Note: the PDK is modified. The flow below ran on ASAP7 with modified .lib files, in which the cells' delays, pin capacitances and power were randomly rescaled. The results are therefore not those of the original ASAP7. The other PDK files (.lef, .gds, wire RC) are unchanged.

### src/rtl/pipe_fetch_unit.sv
// pipe_fetch_unit: instruction-fetch front end for the 5-stage core.
//   Generates the PC, issues in-order requests to instruction memory with a
//   credit scheme, buffers returned instructions with their PC in a FIFO and
//   hands them to ID through a valid/ready handshake. A redirect flushes the
//   buffer and discards every response that is still in flight.
// Ports:
//   clk, reset_n                  clock, asynchronous active-low reset
//   imem_req_valid/ready/addr     request channel (addr = current PC)
//   imem_rsp_valid/data           in-order responses, always accepted
//   redirect_valid/redirect_pc    redirect fetch to a new PC
//   inst_valid/ready/data/pc      FIFO head towards ID
// Also contains pipe_fetch_unit_chk, a port-level checker that watches the
// memory interface for responses without a matching outstanding request.

module pipe_fetch_unit #(
    parameter int                ADDR_W     = 32,
    parameter int                INST_W     = 32,
    parameter int                FIFO_DEPTH = 4,
    parameter logic [ADDR_W-1:0] RESET_PC   = '0
) (
    input  logic              clk,
    input  logic              reset_n,
    output logic              imem_req_valid,
    input  logic              imem_req_ready,
    output logic [ADDR_W-1:0] imem_req_addr,
    input  logic              imem_rsp_valid,
    input  logic [INST_W-1:0] imem_rsp_data,
    input  logic              redirect_valid,
    input  logic [ADDR_W-1:0] redirect_pc,
    output logic              inst_valid,
    input  logic              inst_ready,
    output logic [INST_W-1:0] inst_data,
    output logic [ADDR_W-1:0] inst_pc
);

    localparam int PTR_W = $clog2(FIFO_DEPTH);
    localparam int CNT_W = $clog2(FIFO_DEPTH) + 1;
    localparam int OUT_W = $clog2(FIFO_DEPTH + 1);
    localparam logic [ADDR_W-1:0] PC_STEP = ADDR_W'(INST_W / 8);
    localparam logic [CNT_W:0]    DEPTH_C = (CNT_W + 1)'(FIFO_DEPTH);

    logic [ADDR_W-1:0] pc_r;
    logic [ADDR_W-1:0] rsp_pc_r;
    logic [OUT_W-1:0]  outstanding_r;
    logic [OUT_W-1:0]  drop_r;
    logic [CNT_W-1:0]  count_r;
    logic [PTR_W-1:0]  wr_ptr_r;
    logic [PTR_W-1:0]  rd_ptr_r;
    logic [ADDR_W-1:0] pc_mem_r   [FIFO_DEPTH];
    logic [INST_W-1:0] data_mem_r [FIFO_DEPTH];

    logic [CNT_W:0]    credit_used_s;
    logic              empty_s;
    logic              accept_s;
    logic              push_s;
    logic              pop_s;
    logic [OUT_W-1:0]  outstanding_nxt_s;
    logic [OUT_W-1:0]  drop_nxt_s;
    logic [CNT_W-1:0]  count_nxt_s;

    // Buffered entries plus requests in flight never exceed the FIFO size,
    // so every response that is kept is guaranteed a free slot.
    assign credit_used_s  = (CNT_W + 1)'(count_r) + (CNT_W + 1)'(outstanding_r);
    assign imem_req_valid = reset_n && !redirect_valid && (credit_used_s < DEPTH_C);
    assign imem_req_addr  = pc_r;

    assign empty_s  = (count_r == {CNT_W{1'b0}});
    assign accept_s = imem_req_valid && imem_req_ready;
    assign push_s   = imem_rsp_valid && (drop_r == {OUT_W{1'b0}}) && !redirect_valid;
    assign pop_s    = !empty_s && inst_ready && !redirect_valid;

    assign inst_valid = !empty_s;
    assign inst_data  = empty_s ? {INST_W{1'b0}} : data_mem_r[rd_ptr_r];
    assign inst_pc    = empty_s ? {ADDR_W{1'b0}} : pc_mem_r[rd_ptr_r];

    // Next value of the in-flight request counter.
    always_comb begin
        outstanding_nxt_s = outstanding_r;
        case ({accept_s, imem_rsp_valid})
            2'b10:   outstanding_nxt_s = outstanding_r + OUT_W'(1);
            2'b01:   outstanding_nxt_s = outstanding_r - OUT_W'(1);
            default: outstanding_nxt_s = outstanding_r;
        endcase
    end

    // Next value of the discard counter: on redirect every request still in
    // flight after this cycle becomes stale (no request issues on redirect).
    always_comb begin
        drop_nxt_s = drop_r;
        if (redirect_valid) begin
            drop_nxt_s = outstanding_r - (imem_rsp_valid ? OUT_W'(1) : OUT_W'(0));
        end else if (imem_rsp_valid && (drop_r != {OUT_W{1'b0}})) begin
            drop_nxt_s = drop_r - OUT_W'(1);
        end else begin
            drop_nxt_s = drop_r;
        end
    end

    // Next FIFO occupancy for a non-redirect cycle.
    always_comb begin
        count_nxt_s = count_r;
        case ({push_s, pop_s})
            2'b10:   count_nxt_s = count_r + CNT_W'(1);
            2'b01:   count_nxt_s = count_r - CNT_W'(1);
            default: count_nxt_s = count_r;
        endcase
    end

    // Fetch PC and the PC tagged onto the next kept response.
    always_ff @(posedge clk or negedge reset_n) begin
        if (!reset_n) begin
            pc_r     <= RESET_PC;
            rsp_pc_r <= RESET_PC;
        end else if (redirect_valid) begin
            pc_r     <= redirect_pc;
            rsp_pc_r <= redirect_pc;
        end else begin
            if (accept_s) begin
                pc_r <= pc_r + PC_STEP;
            end
            if (push_s) begin
                rsp_pc_r <= rsp_pc_r + PC_STEP;
            end
        end
    end

    // In-flight and discard counters.
    always_ff @(posedge clk or negedge reset_n) begin
        if (!reset_n) begin
            outstanding_r <= {OUT_W{1'b0}};
            drop_r        <= {OUT_W{1'b0}};
        end else begin
            outstanding_r <= outstanding_nxt_s;
            drop_r        <= drop_nxt_s;
        end
    end

    // FIFO pointers and occupancy; a redirect empties the buffer outright.
    always_ff @(posedge clk or negedge reset_n) begin
        if (!reset_n) begin
            wr_ptr_r <= {PTR_W{1'b0}};
            rd_ptr_r <= {PTR_W{1'b0}};
            count_r  <= {CNT_W{1'b0}};
        end else if (redirect_valid) begin
            wr_ptr_r <= {PTR_W{1'b0}};
            rd_ptr_r <= {PTR_W{1'b0}};
            count_r  <= {CNT_W{1'b0}};
        end else begin
            if (push_s) begin
                wr_ptr_r <= wr_ptr_r + PTR_W'(1);
            end
            if (pop_s) begin
                rd_ptr_r <= rd_ptr_r + PTR_W'(1);
            end
            count_r <= count_nxt_s;
        end
    end

    // FIFO storage: instruction and its PC written together on push.
    always_ff @(posedge clk or negedge reset_n) begin
        if (!reset_n) begin
            for (int i = 0; i < FIFO_DEPTH; i++) begin
                pc_mem_r[i]   <= {ADDR_W{1'b0}};
                data_mem_r[i] <= {INST_W{1'b0}};
            end
        end else if (push_s) begin
            pc_mem_r[wr_ptr_r]   <= rsp_pc_r;
            data_mem_r[wr_ptr_r] <= imem_rsp_data;
        end
    end

endmodule

### config.mk
export PLATFORM = asap7
export DESIGN_NAME = pipe_fetch_unit
export DESIGN_NICKNAME = d
export VERILOG_FILES = /design/src/rtl/pipe_fetch_unit.sv
export SDC_FILE = /design/constraint.sdc
export NUM_CORES = 1
export LEC_CHECK = 0
export BUFFER_PORTS_ARGS = -buffer_cell BUFx4_ASAP7_75t_R
export CORE_MARGIN = 1
export CORE_UTILIZATION = 61
export CORNER = WC
export DETAILED_ROUTE_END_ITERATION = 7
export GPL_ROUTABILITY_DRIVEN = 0
export PLACE_DENSITY = 0.84
export SLEW_MARGIN = 15
export SYNTH_ARGS = -nofsm -noshare
export SYNTH_HDL_FRONTEND = slang
export SYNTH_SLANG_ARGS = --single-unit
export WC_NLDM_LIB_FILES = /design/modified/asap7sc7p5t_AO_RVT_SS_nldm_211120.lib /design/modified/asap7sc7p5t_INVBUF_RVT_SS_nldm_220122.lib /design/modified/asap7sc7p5t_OA_RVT_SS_nldm_211120.lib /design/modified/asap7sc7p5t_SIMPLE_RVT_SS_nldm_211120.lib /design/modified/asap7sc7p5t_SEQ_RVT_SS_nldm_220123.lib
### constraint.sdc
# times in ps, capacitances in fF
create_clock -name clk -period 410 [get_ports clk]
set_input_delay 0 -clock clk [delete_from_list [all_inputs] [get_ports clk]]
set_output_delay 0 -clock clk [all_outputs]
set_load 2 [all_outputs]
### asap7_excerpts/config.mk
# Some lines of asap7/config.mk
# The design's config.mk overrides what is set with ?=.
export DONT_USE_CELLS          = *x1p*_ASAP7* *xp*_ASAP7*
export DONT_USE_CELLS          += SDF* ICG*
export IO_PLACER_H             ?= M4
export IO_PLACER_V             ?= M5
export PLACE_DENSITY ?= 0.60
export MIN_ROUTING_LAYER       ?= M2
export MIN_CLK_ROUTING_LAYER   ?= M4
export MAX_ROUTING_LAYER       ?= M7
### asap7_excerpts/tech.lef
# Some lines of asap7/lef/asap7_tech_1x_201209.lef
LAYER M2
  TYPE ROUTING ;
  DIRECTION HORIZONTAL ;
  WIDTH 0.018 ;
  PITCH 0.045 0.036 ;
END M2
LAYER M3
  TYPE ROUTING ;
  DIRECTION VERTICAL ;
  PITCH 0.036 ;
  WIDTH 0.018 ;
END M3
LAYER M4
  TYPE ROUTING ;
  DIRECTION HORIZONTAL ;
  PITCH 0.048 ;
  WIDTH 0.024 ;
END M4
LAYER M5
  TYPE ROUTING ;
  DIRECTION VERTICAL ;
  PITCH 0.048 ;
  WIDTH 0.024 ;
END M5
LAYER M6
  TYPE ROUTING ;
  DIRECTION HORIZONTAL ;
  PITCH 0.064 ;
  WIDTH 0.032 ;
END M6
LAYER M7
  TYPE ROUTING ;
  DIRECTION VERTICAL ;
  PITCH 0.064 ;
  WIDTH 0.032 ;
  TYPE ROUTING ;
  DIRECTION VERTICAL ;
END M7
# Some lines of asap7/lef/asap7sc7p5t_28_R_1x_220121a.lef
SITE asap7sc7p5t
  CLASS CORE ;
  SIZE 0.054 BY 0.270 ;
END asap7sc7p5t
### asap7_excerpts/setRC.tcl
# Some lines of asap7/setRC.tcl
# kohm/um and fF/um, for estimates until the routed wires are extracted.
set_layer_rc -layer M2 -resistance 4.62311E-02 -capacitance 1.84542E-01
set_layer_rc -layer M3 -resistance 3.63251E-02 -capacitance 1.53955E-01
set_layer_rc -layer M4 -resistance 2.03083E-02 -capacitance 1.89434E-01
set_layer_rc -layer M5 -resistance 1.93005E-02 -capacitance 1.71593E-01
set_layer_rc -layer M6 -resistance 1.18619E-02 -capacitance 1.76146E-01
set_layer_rc -layer M7 -resistance 1.25311E-02 -capacitance 1.47030E-01
set_wire_rc -signal -resistance 3.23151E-02 -capacitance 1.73323E-01
set_wire_rc -clock -resistance 5.13971E-02 -capacitance 1.44549E-01
### asap7_excerpts/modified/cells.lib
/* modified .lib (not the original values) */
/* An excerpt, not the whole library; the values are the modified ones that the flow read. It holds,
   for a selection of cell families, the type with the most total area after synthesis (run 1). Some
   cells of the worst setup path after synthesis (run 1) are included. Delay tables are given for
   some arcs of that path, cut to the rows and columns near its slews and loads. Of an arc's
   conditions, only those that set its delay on the path are kept. The other tables are samples, cut
   to their first index points. All files have the units and conditions of the first. Other cells,
   attributes and tables are omitted. */
/* /design/modified/asap7sc7p5t_AO_RVT_SS_nldm_211120.lib (modified) */
library (asap7sc7p5t_AO_RVT_SS_nldm_211120) {
  delay_model : table_lookup;
  capacitive_load_unit (1,ff);
  leakage_power_unit : "1pW";
  time_unit : "1ps";
  voltage_unit : "1V";
  nom_voltage : 0.63;
  lu_table_template (delay_template_7x7_x1) {
    variable_1 : input_net_transition;
    variable_2 : total_output_net_capacitance;
  }
  cell (AO21x1_ASAP7_75t_R) {
    area : 0.08748;
    leakage_power () {
      value : 1116.9;
    }
    pin (Y) {
      direction : output;
      function : "(A1 * A2) + (B)";
    }
    pin (A1) {
      direction : input;
      capacitance : 0.45791;
    }
    pin (A2) {
      direction : input;
      capacitance : 0.470144;
    }
    pin (B) {
      direction : input;
      capacitance : 0.470935;
    }
  }
  cell (AO21x2_ASAP7_75t_R) {
    area : 0.10206;
    pin (Y) {
      direction : output;
      function : "(A1 * A2) + (B)";
      timing () {
        related_pin : "A2";
        timing_sense : positive_unate;
        timing_type : combinational;
        cell_rise (delay_template_7x7_x1) {
          index_1 ("5, 10");
          index_2 ("1.44, 2.88, 5.76");
          values ( \
            "26.6231, 31.8642, 41.0328", \
            "28.0847, 33.3641, 42.5322" \
          );
        }
      }
    }
    pin (A1) {
      direction : input;
      capacitance : 0.458308;
    }
    pin (A2) {
      direction : input;
      capacitance : 0.471421;
    }
    pin (B) {
      direction : input;
      capacitance : 0.471956;
    }
  }
}
/* /design/modified/asap7sc7p5t_INVBUF_RVT_SS_nldm_220122.lib (modified) */
library (asap7sc7p5t_INVBUF_RVT_SS_nldm_211120) {
  lu_table_template (delay_template_7x7_x1) {
    variable_1 : input_net_transition;
    variable_2 : total_output_net_capacitance;
  }
  cell (BUFx2_ASAP7_75t_R) {
    area : 0.0729;
    leakage_power () {
      value : 1244.69;
    }
    pin (Y) {
      direction : output;
      function : "A";
    }
    pin (A) {
      direction : input;
      capacitance : 0.48624;
    }
  }
  cell (BUFx3_ASAP7_75t_R) {
    area : 0.08748;
    pin (Y) {
      direction : output;
      function : "A";
      timing () {
        related_pin : "A";
        timing_sense : positive_unate;
        timing_type : combinational;
        cell_fall (delay_template_7x7_x1) {
          index_1 ("10, 20");
          index_2 ("2.88, 5.76");
          values ( \
            "21.1711, 25.1757", \
            "23.7682, 27.7826" \
          );
        }
      }
    }
    pin (A) {
      direction : input;
      capacitance : 0.564199;
    }
  }
  cell (INVx1_ASAP7_75t_R) {
    area : 0.04374;
    leakage_power () {
      value : 544.512;
    }
    pin (Y) {
      direction : output;
      function : "!A";
      timing () {
        related_pin : "A";
        timing_sense : negative_unate;
        timing_type : combinational;
        cell_rise (delay_template_7x7_x1) {
          index_1 ("5, 10, 20");
          index_2 ("0.72, 1.44");
          values ( \
            "8.94243, 13.161", \
            "10.535, 14.7826", \
            "13.689, 18.0259" \
          );
        }
      }
    }
    pin (A) {
      direction : input;
      capacitance : 0.480376;
    }
  }
}
/* /design/modified/asap7sc7p5t_OA_RVT_SS_nldm_211120.lib (modified) */
library (asap7sc7p5t_OA_RVT_SS_nldm_211120) {
  lu_table_template (delay_template_7x7_x1) {
    variable_1 : input_net_transition;
    variable_2 : total_output_net_capacitance;
  }
  power_lut_template (power_template_7x7_x1) {
    variable_1 : input_transition_time;
    variable_2 : total_output_net_capacitance;
  }
  cell (OA211x2_ASAP7_75t_R) {
    area : 0.11664;
    leakage_power () {
      value : 1885.56;
    }
    pin (Y) {
      direction : output;
      function : "(A1 * B * C) + (A2 * B * C)";
      timing () {
        related_pin : "A1";
        timing_sense : positive_unate;
        timing_type : combinational;
        cell_rise (delay_template_7x7_x1) {
          index_1 ("5, 10, 20");
          index_2 ("1.44, 2.88, 5.76");
          values ( \
            "18.9169, 22.1792, 27.6399", \
            "19.6107, 22.865, 28.3323", \
            "21.0913, 24.3551, 29.8129" \
          );
        }
      }
      internal_power () {
        related_pin : "C";
        when : "(!A1 * A2 * B)";
        rise_power (power_template_7x7_x1) {
          index_1 ("5, 10, 20");
          index_2 ("1.44, 2.88, 5.76");
          values ( \
            "0.223516, 0.229374, 0.237702", \
            "0.222465, 0.22834, 0.236745", \
            "0.220615, 0.226956, 0.235243" \
          );
        }
      }
    }
    pin (A1) {
      direction : input;
      capacitance : 0.502295;
    }
    pin (A2) {
      direction : input;
      capacitance : 0.534357;
    }
    pin (B) {
      direction : input;
      capacitance : 0.405086;
    }
    pin (C) {
      direction : input;
      capacitance : 0.416423;
    }
  }
}
/* /design/modified/asap7sc7p5t_SIMPLE_RVT_SS_nldm_211120.lib (modified) */
library (asap7sc7p5t_SIMPLE_RVT_SS_nldm_211120) {
  lu_table_template (delay_template_7x7_x1) {
    variable_1 : input_net_transition;
    variable_2 : total_output_net_capacitance;
  }
  power_lut_template (power_template_7x7_x1) {
    variable_1 : input_transition_time;
    variable_2 : total_output_net_capacitance;
  }
  cell (AND2x2_ASAP7_75t_R) {
    area : 0.08748;
    leakage_power () {
      value : 1264.74;
    }
    pin (Y) {
      direction : output;
      function : "(A * B)";
      timing () {
        related_pin : "A";
        timing_sense : positive_unate;
        timing_type : combinational;
        cell_rise (delay_template_7x7_x1) {
          index_1 ("5, 10, 20");
          index_2 ("1.44, 2.88");
          values ( \
            "19.8321, 23.8087", \
            "20.8315, 24.8061", \
            "22.6675, 26.6297" \
          );
        }
      }
    }
    pin (A) {
      direction : input;
      capacitance : 0.50567;
    }
    pin (B) {
      direction : input;
      capacitance : 0.554138;
    }
  }
  cell (MAJx2_ASAP7_75t_R) {
    area : 0.13122;
    leakage_power () {
      value : 1964.17;
    }
    pin (Y) {
      direction : output;
      function : "(A * B) + (A * C) + (B * C)";
      timing () {
        related_pin : "A";
        timing_sense : positive_unate;
        timing_type : combinational;
        cell_rise (delay_template_7x7_x1) {
          index_1 ("5, 10");
          index_2 ("1.44, 2.88, 5.76");
          values ( \
            "26.9535, 31.9596, 40.6286", \
            "28.2501, 33.2422, 41.9218" \
          );
        }
      }
    }
    pin (A) {
      direction : input;
      capacitance : 0.605909;
    }
    pin (B) {
      direction : input;
      capacitance : 1.14039;
    }
    pin (C) {
      direction : input;
      capacitance : 0.962057;
    }
  }
  cell (NAND2x1_ASAP7_75t_R) {
    area : 0.08748;
    leakage_power () {
      value : 968.905;
    }
    pin (Y) {
      direction : output;
      function : "(!A) + (!B)";
      timing () {
        related_pin : "A";
        timing_sense : negative_unate;
        timing_type : combinational;
        cell_rise (delay_template_7x7_x1) {
          index_1 ("5, 10, 20");
          index_2 ("0.72, 1.44");
          values ( \
            "9.66157, 12.7251", \
            "10.7228, 13.8127", \
            "13.0062, 16.0773" \
          );
        }
      }
      internal_power () {
        related_pin : "B";
        rise_power (power_template_7x7_x1) {
          index_1 ("5, 10");
          index_2 ("0.72, 1.44, 2.88");
          values ( \
            "0.131609, 0.135725, 0.13872", \
            "0.126204, 0.131358, 0.134928" \
          );
        }
      }
    }
    pin (A) {
      direction : input;
      capacitance : 1.08213;
    }
    pin (B) {
      direction : input;
      capacitance : 1.0816;
    }
  }
  cell (NOR2x1_ASAP7_75t_R) {
    area : 0.08748;
    leakage_power () {
      value : 1311.95;
    }
    pin (Y) {
      direction : output;
      function : "(!A * !B)";
      timing () {
        related_pin : "A";
        timing_sense : negative_unate;
        timing_type : combinational;
        cell_rise (delay_template_7x7_x1) {
          index_1 ("5, 10, 20");
          index_2 ("0.72, 1.44, 2.88");
          values ( \
            "9.62184, 12.8304, 19.1775", \
            "10.748, 13.9804, 20.3536", \
            "12.6975, 15.954, 22.366" \
          );
        }
      }
    }
    pin (A) {
      direction : input;
      capacitance : 0.930803;
    }
    pin (B) {
      direction : input;
      capacitance : 0.946097;
    }
  }
  cell (OR4x1_ASAP7_75t_R) {
    area : 0.10206;
    leakage_power () {
      value : 847.019;
    }
    pin (Y) {
      direction : output;
      function : "(A) + (B) + (C) + (D)";
    }
    pin (A) {
      direction : input;
      capacitance : 0.45427;
    }
    pin (B) {
      direction : input;
      capacitance : 0.418102;
    }
    pin (C) {
      direction : input;
      capacitance : 0.414799;
    }
    pin (D) {
      direction : input;
      capacitance : 0.430456;
    }
  }
  cell (OR5x1_ASAP7_75t_R) {
    area : 0.11664;
    pin (Y) {
      direction : output;
      function : "(A) + (B) + (C) + (D) + (E)";
      timing () {
        related_pin : "D";
        timing_sense : positive_unate;
        timing_type : combinational;
        cell_fall (delay_template_7x7_x1) {
          index_1 ("10, 20, 40");
          index_2 ("0.72, 1.44");
          values ( \
            "46.6425, 51.3197", \
            "47.9301, 52.6064", \
            "50.1026, 54.7751" \
          );
        }
      }
    }
    pin (A) {
      direction : input;
      capacitance : 0.396108;
    }
    pin (B) {
      direction : input;
      capacitance : 0.356486;
    }
    pin (C) {
      direction : input;
      capacitance : 0.355219;
    }
    pin (D) {
      direction : input;
      capacitance : 0.356269;
    }
    pin (E) {
      direction : input;
      capacitance : 0.386769;
    }
  }
  cell (TIEHIx1_ASAP7_75t_R) {
    area : 0.04374;
    leakage_power () {
      value : 0.552975;
    }
    pin (H) {
      direction : output;
      function : "1";
    }
  }
  cell (XNOR2x2_ASAP7_75t_R) {
    area : 0.16038;
    leakage_power () {
      value : 1771.18;
    }
    pin (Y) {
      direction : output;
      function : "(A * B) + (!A * !B)";
    }
    pin (A) {
      direction : input;
      capacitance : 0.793928;
    }
    pin (B) {
      direction : input;
      capacitance : 0.755736;
    }
  }
  cell (XOR2x2_ASAP7_75t_R) {
    area : 0.16038;
    pin (Y) {
      direction : output;
      function : "(A * !B) + (!A * B)";
      timing () {
        related_pin : "B";
        timing_sense : negative_unate;
        timing_type : combinational;
        when : "A";
        cell_rise (delay_template_7x7_x1) {
          index_1 ("10, 20");
          index_2 ("1.44, 2.88");
          values ( \
            "24.8809, 27.8699", \
            "26.6458, 29.6374" \
          );
        }
      }
    }
    pin (A) {
      direction : input;
      capacitance : 0.745584;
    }
    pin (B) {
      direction : input;
      capacitance : 0.793017;
    }
  }
}
/* /design/modified/asap7sc7p5t_SEQ_RVT_SS_nldm_220123.lib (modified) */
library (asap7sc7p5t_SEQ_RVT_SS_nldm_220123) {
  lu_table_template (delay_template_7x7) {
    variable_1 : input_net_transition;
    variable_2 : total_output_net_capacitance;
  }
  power_lut_template (passive_power_template_7x1) {
    variable_1 : input_transition_time;
  }
  cell (DFFASRHQNx1_ASAP7_75t_R) {
    area : 0.37908;
    leakage_power () {
      value : 3083.38;
    }
    pin (QN) {
      direction : output;
      function : "IQN";
      timing () {
        related_pin : "CLK";
        timing_sense : non_unate;
        timing_type : rising_edge;
        cell_fall (delay_template_7x7) {
          index_1 ("5, 10");
          index_2 ("2.88, 5.76, 11.52");
          values ( \
            "85.1931, 102.044, 128.83", \
            "86.715, 103.555, 130.37" \
          );
        }
      }
    }
    pin (CLK) {
      direction : input;
      capacitance : 0.438322;
      internal_power () {
        when : "(!D * !RESETN * !SETN * !QN)";
        rise_power (passive_power_template_7x1) {
          index_1 ("5, 10, 20");
          values ( \
            "0.239863, 0.238086, 0.235273" \
          );
        }
      }
    }
    pin (D) {
      direction : input;
      capacitance : 0.533089;
    }
    pin (RESETN) {
      direction : input;
      capacitance : 0.711065;
    }
    pin (SETN) {
      direction : input;
      capacitance : 1.03667;
    }
    ff (IQN,IQNN) {
      clear : "!SETN";
      clocked_on : "CLK";
      next_state : "!D";
      preset : "!RESETN";
    }
  }
}
Results with the modified .lib:
# The excerpt's cells in the synthesized netlist (run 1)
[synth_cells_by_type]
columns = ["cell", "n", "area_um2"]
rows = [
  ["DFFASRHQNx1", 331, 125.475],
  ["NAND2x1", 209, 18.283],
  ["OA211x2", 132, 15.396],
  ["AO21x1", 174, 15.222],
  ["AND2x2", 157, 13.734],
  ["BUFx2", 164, 11.956],
  ["INVx1", 184, 8.048],
  ["NOR2x1", 79, 6.911],
  ["OR4x1", 36, 3.674],
  ["XNOR2x2", 18, 2.887],
  ["XOR2x2", 14, 2.245],
  ["OR5x1", 10, 1.166],
  ["BUFx3", 6, 0.525],
  ["MAJx2", 2, 0.262],
  ["AO21x2", 1, 0.102],
  ["TIEHIx1", 1, 0.044],
  ["other types (25)", 343, 37.835],
  ["all cells", 1861, 263.767],
]

# Cell delays on the worst setup path before layout (run 1)
# No wires, ideal clock.
[synth_path_start]
path_kind = "register -> register"
launch_clk_at_ps = 0.0
[synth_path_arcs]
columns = ["cell", "pins", "edges", "input_transition_ps", "load_cap_fF", "arc_delay_ps"]
rows = [
  ["DFFASRHQNx1", "CLK -> QN", "rise -> fall", 0.0, 4.25, 91.7],
  ["OR4x1", "D -> Y", "fall -> fall", 59.8, 2.64, 53.0],
  ["OR5x1", "E -> Y", "fall -> fall", 27.8, 0.56, 48.4],
  ["BUFx3", "A -> Y", "fall -> fall", 16.2, 4.04, 24.4],
  ["OR5x1", "D -> Y", "fall -> fall", 14.9, 0.56, 46.3],
  ["BUFx3", "A -> Y", "fall -> fall", 16.1, 3.69, 23.9],
  ["XOR2x2", "B -> Y", "fall -> rise", 14.1, 0.47, 23.6],
  ["AO21x2", "A2 -> Y", "rise -> rise", 6.8, 0.53, 23.8],
]
[synth_capture]
arrival_time_ps = 335.1
required_ps = 382.5
path_slack_ps = 47.3

Results with the modified .lib:
==> flow_metrics.env, run 1 <==
export IMPL_drive_above_1_share_pct=41.35
export IMPL_netlist_top_cells_area="DFFASRHQNx1_ASAP7_75t_R 48%, NAND2x1_ASAP7_75t_R 6.9%, OA211x2_ASAP7_75t_R 5.8%"
export IMPL_yosys_area_share_xor_xnor_pct=1.946
export IMPL_cp_start_kind="flop"
export IMPL_p_per_area_nw_per_um2=8230
export IMPL_required_ps=410
export IMPL_outcome="finished, final reports clean"
export IMPL_layout_nets=2674
export IMPL_cts_root_to_sink_buffers=3
export IMPL_min_delay_start="redirect_pc[28]"
export IMPL_number_of_sinks_on_the_clock_net=331
export IMPL_synth_cells=1861
export IMPL_synth_fa_ha_area_share_pct=0.1769
export IMPL_routed_wl_mm=6.073
export IMPL_timing_fmax_ghz=2.530
export IMPL_synth_compound_area_share_pct=23.14
export IMPL_ioPinCount=168
export IMPL_clk_transition_reported_paths_ps=16
export IMPL_critPathArrivalTime_ps=395
export IMPL_syn2layout_area_growth_pct=23.30
export IMPL_main_combinational_cell_family_by_area_after_synthesis="compound AO/OA/AOI/OAI gates"
export IMPL_rsz0062_at_grt="no"
export IMPL_grt_total_usage_pct=14.19
export IMPL_synth_cell_type_count=41
export IMPL_post_drt_via_cell_ratio=7.302
export IMPL_worstSetupPathType="flop to output pin"
export IMPL_async_reset_ff_share_pct=100.0
export IMPL_grt_start_max_net_pins=105
export IMPL_cts_htree_levels=2
export IMPL_worst_r2r_setup_slack_ps=36
export IMPL_post_route_min_period_ps=395.3
export IMPL_synth_top_flop_cell="DFFASRHQNx1_ASAP7_75t_R"
export IMPL_setup_viol_count_final=0
export IMPL_initial_utilization_pct=61.99
export IMPL_floorplan_core_area_um2=425.5
export IMPL_finalSetupTns_ps=0
export IMPL_n_antenna_cell=0
export IMPL_clock_tree_root_cell="BUFx4_ASAP7_75t_R"
export IMPL_insertion_delay_ps=96
export IMPL_std_cell_rows=76
export IMPL_vert_die_dim_um=22.79
export IMPL_drt_wirelength_per_cell_um=2.184
export IMPL_yosysTopAreaCellShare_pct=47.57
export IMPL_timing_clock_skew_ps=8.030
export IMPL_regToRegStartpoint="imem_req_addr[13]"
export IMPL_place_hpwl_mm=3.710
export IMPL_fillerInstances=1909
export IMPL_clock_tree_from_tritoncts="built"
export IMPL_drtIter0Drc=550
export IMPL_yosys_warnings=1
export IMPL_power_leakage_uw=2.662
export IMPL_wire_length_of_the_first_global_routing_pass_mm=9.582
export IMPL_grt_pass1_vias=18640
export IMPL_port_buffers=167
export IMPL_synth_seq_cells=331
export IMPL_die_area_um2=519.6
export IMPL_grt_overflow_total=0
export IMPL_synth_sequential_area_ratio_pct=47.57
export IMPL_final_max_tran_viols=0
export IMPL_number_of_drc_violations_after_detailed_routing=0
export IMPL_first_pass_iteration_count_of_the_detailed_router=4
export IMPL_timing_final_hold_violations=0
export IMPL_finalCritPeriodShare_pct=96.41
export IMPL_timing_max_slew_rel_slack_pct=22.82
export IMPL_maxcap_viol_count=0
export IMPL_max_slew_worst_pin_slew_ps=247.0
export IMPL_routed_via_count=20310
export IMPL_setup_worst_path_end_class="output pin"
export IMPL_synth_top_area_cell="DFFASRHQNx1_ASAP7_75t_R"
export IMPL_final_core_util_pct=76.44
export IMPL_critical_path_startpoint="rd_ptr_r[0]"
export IMPL_syn_area_um2=263.8
export IMPL_cp_max_fo=84
export IMPL_max_vdd_ir_drop_v=0.003887
export IMPL_simple_gate_share_of_the_synthesized_area_pct=19.27
export IMPL_die_width_um=22.79
export IMPL_min_path_type="primary input to flop"
export IMPL_numCtsBuffers=41
export IMPL_syn_area_per_cell_um2=0.1417
export IMPL_number_of_nets_with_antenna_violations_after_detailed_routing=0
## report_power, final
group	internal (µW)	switching [µW]
sequential	933	117
clock	289	255
combinational	648	432
## registers in the layout, summed over array words and instances, names as in the netlist
| signal | cells |
|---|---|
| drop_r | 3 |
| pc_mem_r | 128 |
| count_r | 3 |
| wr_ptr_r | 2 |
| data_mem_r | 128 |
| rd_ptr_r | 2 |
| outstanding_r | 3 |
| imem_req_addr | 31 |
| rsp_pc_r | 31 |
## kinds of logic (layout without fill, tap and decap cells)
logic type / after synthesis / in the layout
xor gates and xnor gates: 32 / 32
adders and majority gates: 3 / 3
other: 1 / 331
AOI/OAI and AO/OA: 572 / 572
buffers and inverters: 356 / 794
and+or+nand+nor: 566 / 566
DFF: 331 / 331
## stage by stage
step	total power, µW	worst slack [ps]	hold WS, ps	area (µm²)	cells
finish	2677	14.72	7.100	325.2	2781
global route	2755	9.902	0.3465	325.2	2781
CTS	2668	27.93	0.2787	325.2	2781
detailed placement	2065	51.06	8.328	293.8	2400
global placement	2049	55.50	8.086	293.8	2400
floorplan	1849	47.32	-23.16	278.2	2191
## critical path, cell delays in order, from the launching register on
cell and delay (ps):
DFFASRHQNx1_ASAP7_75t_R 83, BUFx6f_ASAP7_75t_R 54, NAND2x1_ASAP7_75t_R 21, OA211x2_ASAP7_75t_R 29
OA21x2_ASAP7_75t_R 19, BUFx4_ASAP7_75t_R 29
## layout make-up
class | instances | area [µm²] | share of cell area [%]
Tie cell | 331 | 14.48 | 4.452
Inverter | 184 | 8.077 | 2.484
Tap cell | 152 | 4.432 | 1.363
Clock buffer | 47 | 7.625 | 2.345
Sequential cell | 331 | 125.5 | 38.58
Timing Repair Buffer | 541 | 46.70 | 14.36
Multi-Input combinational cell | 1173 | 117.5 | 36.11
Clock inverter | 22 | 0.9914 | 0.3048
## placed cells by master, fill, tap and decap left out, drive strengths merged, types with 2 or more instances in the layout
master     synthesis  final
BUF              172    588
DFFASRHQN        331    331
TIEHI              1    331
NAND2            209    209
INV              184    206
AO21             175    175
AND2             157    157
OA21             147    147
OA211            132    132
NOR2              80     80
AOI21             62     62
OR4               36     36
OR3               31     31
OAI21             21     21
XNOR2             18     18
AND3              14     14
XOR2              14     14
OR2               13     13
AND4              11     11
OR5               10     10
AO32               8      8
AO221              7      7
AO22               6      6
AO31               5      5
MAJ                2      2
AND5               2      2
OAI22              2      2
OA31               2      2
NOR3               2      2
AOI221             2      2
## Yosys cell counts, types with 2 or more instances
| master | instances |
|---|---|
| BUFx2_ASAP7_75t_R | 164 |
| OR5x1_ASAP7_75t_R | 10 |
| AO22x2_ASAP7_75t_R | 2 |
| AO31x2_ASAP7_75t_R | 5 |
| AO221x1_ASAP7_75t_R | 7 |
| AOI221x1_ASAP7_75t_R | 2 |
| AND5x1_ASAP7_75t_R | 2 |
| INVx1_ASAP7_75t_R | 184 |
| NOR2x1_ASAP7_75t_R | 79 |
| OA31x2_ASAP7_75t_R | 2 |
| OAI21x1_ASAP7_75t_R | 21 |
| NAND2x1_ASAP7_75t_R | 209 |
| OA21x2_ASAP7_75t_R | 147 |
| AO21x1_ASAP7_75t_R | 174 |
| AND3x1_ASAP7_75t_R | 14 |
| AND2x2_ASAP7_75t_R | 157 |
| OR4x1_ASAP7_75t_R | 36 |
| OR3x1_ASAP7_75t_R | 31 |
| AND4x1_ASAP7_75t_R | 11 |
| XNOR2x2_ASAP7_75t_R | 18 |
| AO32x1_ASAP7_75t_R | 8 |
| AOI21x1_ASAP7_75t_R | 62 |
| XOR2x2_ASAP7_75t_R | 14 |
| OAI22x1_ASAP7_75t_R | 2 |
| AO22x1_ASAP7_75t_R | 4 |
| NOR3x1_ASAP7_75t_R | 2 |
| OA211x2_ASAP7_75t_R | 132 |
| BUFx3_ASAP7_75t_R | 6 |
| OR2x2_ASAP7_75t_R | 13 |
| MAJx2_ASAP7_75t_R | 2 |
| DFFASRHQNx1_ASAP7_75t_R | 331 |
## path summary, 6_finish.rpt
path / endpoint / depth (start not counted)
worst min-delay path: imem_req_addr[28] / 5
worst max-delay path: inst_data[18] / 5
max in group asynchronous: data_mem_r[99] / 9
worst min register to register: pc_mem_r[98] / 1
worst max register to register: imem_req_addr[29] / 5
min in group asynchronous: pc_mem_r[59] / 6
## layer usage
layer / routed length, µm / GRT usage [%] / up-vias
M1: - / - / 7339
M2: 1902 / 34.01 / 11040
M3: 3082 / 29.83 / 1748
M4: 928 / 3.239 / 184
M5: 159 / 2.571 / 0
M6: 0 / 0 / 0
M7: 0 / 0 / -
## what timing repair did
item,CTS,global route
endpoints found under the hold margin,441,0
setup buffers,0,0
hold buffers,312,0
No activity file was read; power rests on OpenSTA's default activity.
==> run 2: changes to the inputs <==
Settings changed: MAX_ROUTING_LAYER set to M5.
Results with the modified .lib:
==> run 2 against run 1 <==
Hold slack lost 0.76 ps. Critical path depth is the same. Setup slack gained 1.5 ps. Cell count shrank 0.14%. Clock-buffer cell count grew 6. Cell area grew 0.18%. Sequential cell count is the same. Clock power grew 4.6%. Global-route usage grew 4.6 points. Via count shrank 0.62%. First-iteration DRC count grew 17%. Sequential share of layout area shrank 0.069 points. Largest cell class unchanged.
==> flow_metrics.env, run 2 (synthesis gave the netlist of run 1 again) <==
export IMPL_grt_busiest_layer="M2"
export IMPL_worstSetupPathType="flop to output pin"
export IMPL_p_per_area_nw_per_um2=8303
export IMPL_crit_buf_inv=2
export IMPL_critPathArrivalTime_ps=394
export IMPL_cts_hold_buffers=312
export IMPL_rsz0062_at_grt="no"
export IMPL_grt_use_m4_pct=3.473
export IMPL_grt_overflow_total=0
export IMPL_post_route_min_period_ps=393.8
export IMPL_number_of_nets_with_antenna_violations_after_detailed_routing=0
export IMPL_timing_clock_skew_ps=8.531
export IMPL_floorplan_core_area_um2=425.5
export IMPL_grt_total_usage_pct=18.79
export IMPL_numCtsBuffers=42
export IMPL_initial_utilization_pct=61.99
export IMPL_timing_max_slew_rel_slack_pct=20.01
export IMPL_place_hpwl_mm=3.732
export IMPL_clk_transition_reported_paths_ps=15
export IMPL_cts_root_to_sink_buffers=3
export IMPL_number_of_drc_violations_after_detailed_routing=0
export IMPL_post_drt_via_cell_ratio=7.268
export IMPL_dp_worst_slack_ps=52.59
export IMPL_maxcap_viol_count=0
export IMPL_fin_ws_ps=16.22
export IMPL_worstPathCellList="BUFx6f -> NAND2x1 -> OA211x2 -> OA21x2 -> BUFx4"
export IMPL_setup_worst_path_end_class="output pin"
export IMPL_die_width_um=22.79
export IMPL_cp_max_fo=84
export IMPL_clock_tree_from_tritoncts="built"
export IMPL_max_vdd_ir_drop_v=0.004084
export IMPL_clock_tree_root_cell="BUFx4_ASAP7_75t_R"
export IMPL_post_cts_resize_count=0
export IMPL_groute_layer_m2_usage_pct=34.65
export IMPL_vert_die_dim_um=22.79
export IMPL_cp_start_kind="flop"
export IMPL_finalSetupTns_ps=0
export IMPL_crit_path_top_delay_cell="DFFASRHQNx1_ASAP7_75t_R"
export IMPL_final_max_tran_viols=0
export IMPL_std_cell_rows=76
export IMPL_power_leakage_uw=2.667
export IMPL_cts_htree_levels=2
export IMPL_first_pass_iteration_count_of_the_detailed_router=4
export IMPL_die_area_um2=519.6
export IMPL_drt_wirelength_per_cell_um=2.205
export IMPL_drtIter0Drc=641
export IMPL_setup_viol_count_final=0
export IMPL_grt_start_max_net_pins=120
export IMPL_grt_util_m3_pct=29.85
export IMPL_grt_pass1_vias=18860
export IMPL_drive_above_1_share_pct=41.64
export IMPL_top_regs="data_mem_r x128, pc_mem_r x128"
export IMPL_layout_nets=2675
export IMPL_timing_final_hold_violations=0
export IMPL_report_power_total_uw=2705
export IMPL_finalCritPeriodShare_pct=96.04
export IMPL_required_ps=410
export IMPL_ioPinCount=168
export IMPL_mostFrequentLayoutCells="331 x DFFASRHQNx1_ASAP7_75t_R, 331 x TIEHIx1_ASAP7_75t_R, 315 x BUFx2_ASAP7_75t_R"
export IMPL_n_antenna_cell=0
export IMPL_critPathTopFamily="buffers and inverters"
export IMPL_routed_via_count=20180
export IMPL_min_path_type="primary input to flop"
export IMPL_syn2layout_area_growth_pct=23.53
export IMPL_port_buffers=167
export IMPL_max_stage_delay_ps=84
export IMPL_wire_length_of_the_first_global_routing_pass_mm=9.709
export IMPL_fillerInstances=1946
export IMPL_number_of_sinks_on_the_clock_net=331
export IMPL_max_slew_worst_pin_slew_ps=256.0
export IMPL_timing_hold_ws_ps=6.343
export IMPL_timing_fmax_ghz=2.540
export IMPL_outcome="finished, final reports clean"
export IMPL_insertion_delay_ps=100
export IMPL_cts_repair_timing_setup_buffer_count=0
export IMPL_final_core_util_pct=76.57
export IMPL_routed_wl_mm=6.122
## run 2: final cells by class
| class | instances | area [µm²] | share of cell area, % |
|---|---|---|---|
| Clock buffer | 53 | 8.442 | 2.591 |
| Tap cell | 152 | 4.432 | 1.360 |
| Timing Repair Buffer | 541 | 46.90 | 14.40 |
| Inverter | 184 | 8.077 | 2.479 |
| Tie cell | 331 | 14.48 | 4.444 |
| Sequential cell | 331 | 125.5 | 38.51 |
| Multi-Input combinational cell | 1173 | 117.5 | 36.05 |
| Clock inverter | 12 | 0.5540 | 0.1700 |
## run 2: per-layer routing
layer | vias to the layer above | routed length (µm)
M7 | - | 0
M6 | 0 | 0
M5 | 0 | 170
M4 | 170 | 923
M3 | 1742 | 3081
M2 | 10930 | 1947
M1 | 7336 | -
## run 2: metrics by stage
| stage | instances | instance area [µm²] |
|---|---|---|
| 5_1_grt | 2777 | 325.8 |
| 2_1_floorplan | 2191 | 278.2 |
| 6_report | 2777 | 325.8 |
| 3_5_place_dp | 2396 | 293.4 |
| 3_3_place_gp | 2396 | 293.4 |
| 4_1_cts | 2773 | 325.2 |
## run 2: path summary, 6_finish.rpt
path	endpoint	slack, ps	cells after the start	startpoint
setup / recovery	inst_data[17]	16	5	rd_ptr_r[0]
hold / removal	rd_ptr_r[0]	6	7	inst_ready
setup reg to reg	imem_req_addr[17]	24	6	count_r[0]
hold reg to reg	pc_mem_r[98]	70	1	pc_mem_r[98]
max in group asynchronous	data_mem_r[100]	145	8	reset_n
min in group asynchronous	pc_mem_r[23]	13	6	reset_n
## run 2: worst reg2reg max path, stage delays in order (launching register included)
cell                     delay (ps)
DFFASRHQNx1_ASAP7_75t_R         102
OR2x2_ASAP7_75t_R                33
MAJx2_ASAP7_75t_R                47
AND2x2_ASAP7_75t_R               70
AO21x1_ASAP7_75t_R               44
AO221x1_ASAP7_75t_R              38
BUFx2_ASAP7_75t_R                22
## run 2: report_power, final
part           internal [µW]  switching (µW)  total (µW)  leakage (µW)
sequential               933             119        1050         0.597
clock                    313             257         570         0.106
combinational            648             433        1080          1.96
total                   1890             809        2710          2.67
==> run 3: changes to the inputs <==
Settings changed: ABC_AREA set to 1.
Clock period 410 ps to 390 ps, I/O delays scaled along.
Results with the modified .lib:
==> run 3 against run 2 <==
Sequential cell count unchanged. Critical path depth unchanged. Hold slack worse by 2.5 ps. Largest power group unchanged. Highest routed layer unchanged.
==> flow_metrics.env, run 3 <==
export IMPL_outcome="finished, final reports clean"
export IMPL_crit_cells=5
export IMPL_critPathTopFamily="buffers and inverters"
export IMPL_synth_top_area_cell="DFFASRHQNx1_ASAP7_75t_R"
export IMPL_finalCritPeriodShare_pct=96.29
export IMPL_critical_path_startpoint="count_r[0]"
export IMPL_yosysTopAreaCellShare_pct=45.25
export IMPL_final_max_tran_viols=0
export IMPL_synth_sequential_area_ratio_pct=45.25
export IMPL_cts_root_to_sink_buffers=3
export IMPL_post_route_min_period_ps=375.5
export IMPL_critPathArrivalTime_ps=376
export IMPL_comb_power_share_pct=50.8
export IMPL_wire_length_of_the_first_global_routing_pass_mm=9.782
export IMPL_synth_cells=2018
export IMPL_synth_cell_type_count=32
export IMPL_die_area_um2=543.9
export IMPL_timing_clock_skew_ps=10.87
export IMPL_number_of_sinks_on_the_clock_net=331
export IMPL_mostFrequentLayoutCells="443 x NAND2x1_ASAP7_75t_R, 389 x OA21x2_ASAP7_75t_R, 331 x DFFASRHQNx1_ASAP7_75t_R, 331 x TIEHIx1_ASAP7_75t_R, 305 x BUFx2_ASAP7_75t_R"
export IMPL_worstSetupPathType="flop to output pin"
export IMPL_wl_m4_um=764
export IMPL_p_int_uw=2301
export IMPL_port_buffers=167
export IMPL_layout_commonest_cell="NAND2x1_ASAP7_75t_R"
export IMPL_rsz0062_at_grt="no"
export IMPL_routed_wl_mm=6.152
export IMPL_grt_start_max_net_pins=90
export IMPL_r2r_cells=8
export IMPL_floorplan_core_area_um2=448.1
export IMPL_worstPathCellList="INVx1 -> OR3x1 -> BUFx6f -> OA21x2 -> BUFx4"
export IMPL_synth_top_flop_cell="DFFASRHQNx1_ASAP7_75t_R"
export IMPL_insertion_delay_ps=89
export IMPL_cp_start_kind="flop"
export IMPL_number_of_nets_with_antenna_violations_after_detailed_routing=0
export IMPL_layout_nets=2847
export IMPL_synth_seq_cells=331
export IMPL_grt_overflow_total=0
export IMPL_numCtsBuffers=20
export IMPL_timing_max_slew_rel_slack_pct=25.30
export IMPL_clk_transition_reported_paths_ps=17
export IMPL_drt_wirelength_per_cell_um=2.090
export IMPL_setup_worst_path_end_class="output pin"
export IMPL_max_vdd_ir_drop_v=0.008087
export IMPL_die_width_um=23.32
export IMPL_routed_via_count=20710
export IMPL_fillerInstances=2108
export IMPL_required_ps=390
export IMPL_number_of_drc_violations_after_detailed_routing=0
export IMPL_regToRegStartpoint="drop_r[0]"
export IMPL_cp_max_fo=65
export IMPL_ioPinCount=168
export IMPL_syn_area_um2=277.3
export IMPL_flop_pwr_share_pct=32.4
export IMPL_clock_tree_root_cell="BUFx8_ASAP7_75t_R"
export IMPL_power_switching_share_pct=32.22
export IMPL_min_path_type="primary input to flop"
export IMPL_syn2layout_area_growth_pct=22.58
export IMPL_dp_worst_slack_ps=53.48
export IMPL_clock_tree_from_tritoncts="built"
export IMPL_m3_wirelength_mm=3.229
export IMPL_place_hpwl_mm=3.958
export IMPL_syn_area_per_cell_um2=0.1374
export IMPL_finalSetupTns_ps=0
export IMPL_timing_fmax_ghz=2.663
export IMPL_p_per_area_nw_per_um2=9998
export IMPL_initial_utilization_pct=61.89
export IMPL_n_antenna_cell=0
export IMPL_post_synth_most_frequent_cells="443 x NAND2x1_ASAP7_75t_R, 389 x OA21x2_ASAP7_75t_R, 331 x DFFASRHQNx1_ASAP7_75t_R"
export IMPL_maxcap_viol_count=0
export IMPL_crit_path_top_delay_cell="DFFASRHQNx1_ASAP7_75t_R"
export IMPL_vert_die_dim_um=23.32
export IMPL_clockPowerShare_pct=16.8
export IMPL_post_synth_top_count_cell="NAND2x1_ASAP7_75t_R"
export IMPL_cts_htree_levels=1
export IMPL_grt_pass1_vias=19400
export IMPL_async_reset_ff_share_pct=100.0
export IMPL_crit_buf_inv=3
export IMPL_setup_viol_count_final=0
export IMPL_top_regs="data_mem_r x128, pc_mem_r x128"
export IMPL_fin_ws_ps=14.45
export IMPL_std_cell_rows=78
export IMPL_max_slew_worst_pin_slew_ps=239.0
export IMPL_r2r_end="rsp_pc_r[4]"
export IMPL_worst_r2r_setup_slack_ps=26
export IMPL_grt_total_usage_pct=17.90
export IMPL_yosys_warnings=1
export IMPL_max_stage_delay_ps=96
export IMPL_post_drt_via_cell_ratio=7.033
export IMPL_timing_final_hold_violations=0
export IMPL_drtIter0Drc=515
export IMPL_total_switching_power_uw=1095
export IMPL_worst_setup_path_endpoint="inst_data[6]"
export IMPL_drive_above_1_share_pct=41.46
export IMPL_power_leakage_uw=2.740
export IMPL_first_pass_iteration_count_of_the_detailed_router=4
export IMPL_netlist_top_cells_area="DFFASRHQNx1_ASAP7_75t_R 45%, OA21x2_ASAP7_75t_R 14%, NAND2x1_ASAP7_75t_R 14%"
export IMPL_wirelength_m2_mm=2.020
-- run 3: changes by cell type after synthesis, moves of 16 or more --
cell and delta:
OAI21x1_ASAP7_75t_R +76, AND2x2_ASAP7_75t_R -135, AO21x1_ASAP7_75t_R -142, OA211x2_ASAP7_75t_R -23, INVx1_ASAP7_75t_R +78, NOR2x1_ASAP7_75t_R -16, AOI21x1_ASAP7_75t_R -57, OA21x2_ASAP7_75t_R +242
BUFx2_ASAP7_75t_R -41, XOR2x2_ASAP7_75t_R +16, OR3x1_ASAP7_75t_R -16, OR4x1_ASAP7_75t_R -25, NAND2x1_ASAP7_75t_R +234
-- run 3: through the flow --
step	util (%)	std cells	cell area, µm²	total power, µW	hold WS [ps]
floorplan	-	2348	291.7	2371	-23.16
global placement	69.03	2600	309.3	2744	-0.9849
detailed placement	69.03	2600	309.3	2762	-1.180
CTS	75.70	2938	339.2	3385	0.3245
global route	75.86	2944	339.9	3497	0.2289
finish	75.86	2944	339.9	3399	3.832
-- run 3: how the worst min path moves through the flow --
stage,endpoint,from,cells after the start,slack [ps]
2_1_floorplan,count_r[0],reset_n,0,-23
3_3_place_gp,data_mem_r[35],reset_n,1,-1
3_5_place_dp,data_mem_r[37],reset_n,1,-1
4_1_cts,imem_req_addr[12],redirect_pc[12],6,0.3
5_1_grt,imem_req_addr[4],redirect_pc[4],6,0.2
6_report,imem_req_addr[4],redirect_pc[4],6,4
-- run 3: worst min-delay path, cell delays in order --
cell and delay, ps:
BUFx2_ASAP7_75t_R 13, BUFx4_ASAP7_75t_R 21, BUFx2_ASAP7_75t_R 16, NAND2x1_ASAP7_75t_R 13
OAI21x1_ASAP7_75t_R 6, AO21x1_ASAP7_75t_R 17
-- run 3: cell type report --
class | count | area (µm²) | share of cell area, %
timing repair buffer | 557 | 48.83 | 14.36
tap | 156 | 4.549 | 1.338
timing repair inverter | 1 | 0.05832 | 0.01716
clock inverter | 10 | 1.035 | 0.3045
multi-input combinational | 1267 | 127.0 | 37.36
clock buffer | 24 | 6.648 | 1.956
inverter | 267 | 11.85 | 3.487
tie | 331 | 14.48 | 4.259
sequential | 331 | 125.5 | 36.91
-- run 3: power by group through the flow --
stage / sequential (µW) / clock [µW] / combinational, µW
finish: 1100 / 571 / 1730
floorplan: 1090 / 0 / 1280
global placement: 1110 / 0 / 1640
global route: 1110 / 597 / 1790
CTS: 1100 / 572 / 1710
detailed placement: 1110 / 0 / 1650
-- run 3: timing repair --
item,4_1_cts,5_1_grt
setup buffers,0,4
gates cloned,0,1
gates resized for setup,3,8
setup endpoints to repair,65,65
hold endpoints to repair,533,1
hold buffers,304,1
-- run 3: cells by family after synthesis --
| kind of cell | Yosys count | synth area share, % |
|---|---|---|
| and+or+nand+nor | 596 | 19.32 |
| xor gates and xnor gates | 33 | 1.909 |
| AOI/OAI and AO/OA | 637 | 24.49 |
| other | 1 | 0.01577 |
| adders and majority gates | 1 | 0.07361 |
| DFF | 331 | 45.25 |
| buffers and inverters | 419 | 8.938 |
-- run 3: routing by layer --
layer	track usage, %	part of all wire, %
M2	31.67	33
M3	30.48	52
M4	2.754	12
M5	1.857	2.2
M6	-	0
M7	-	0
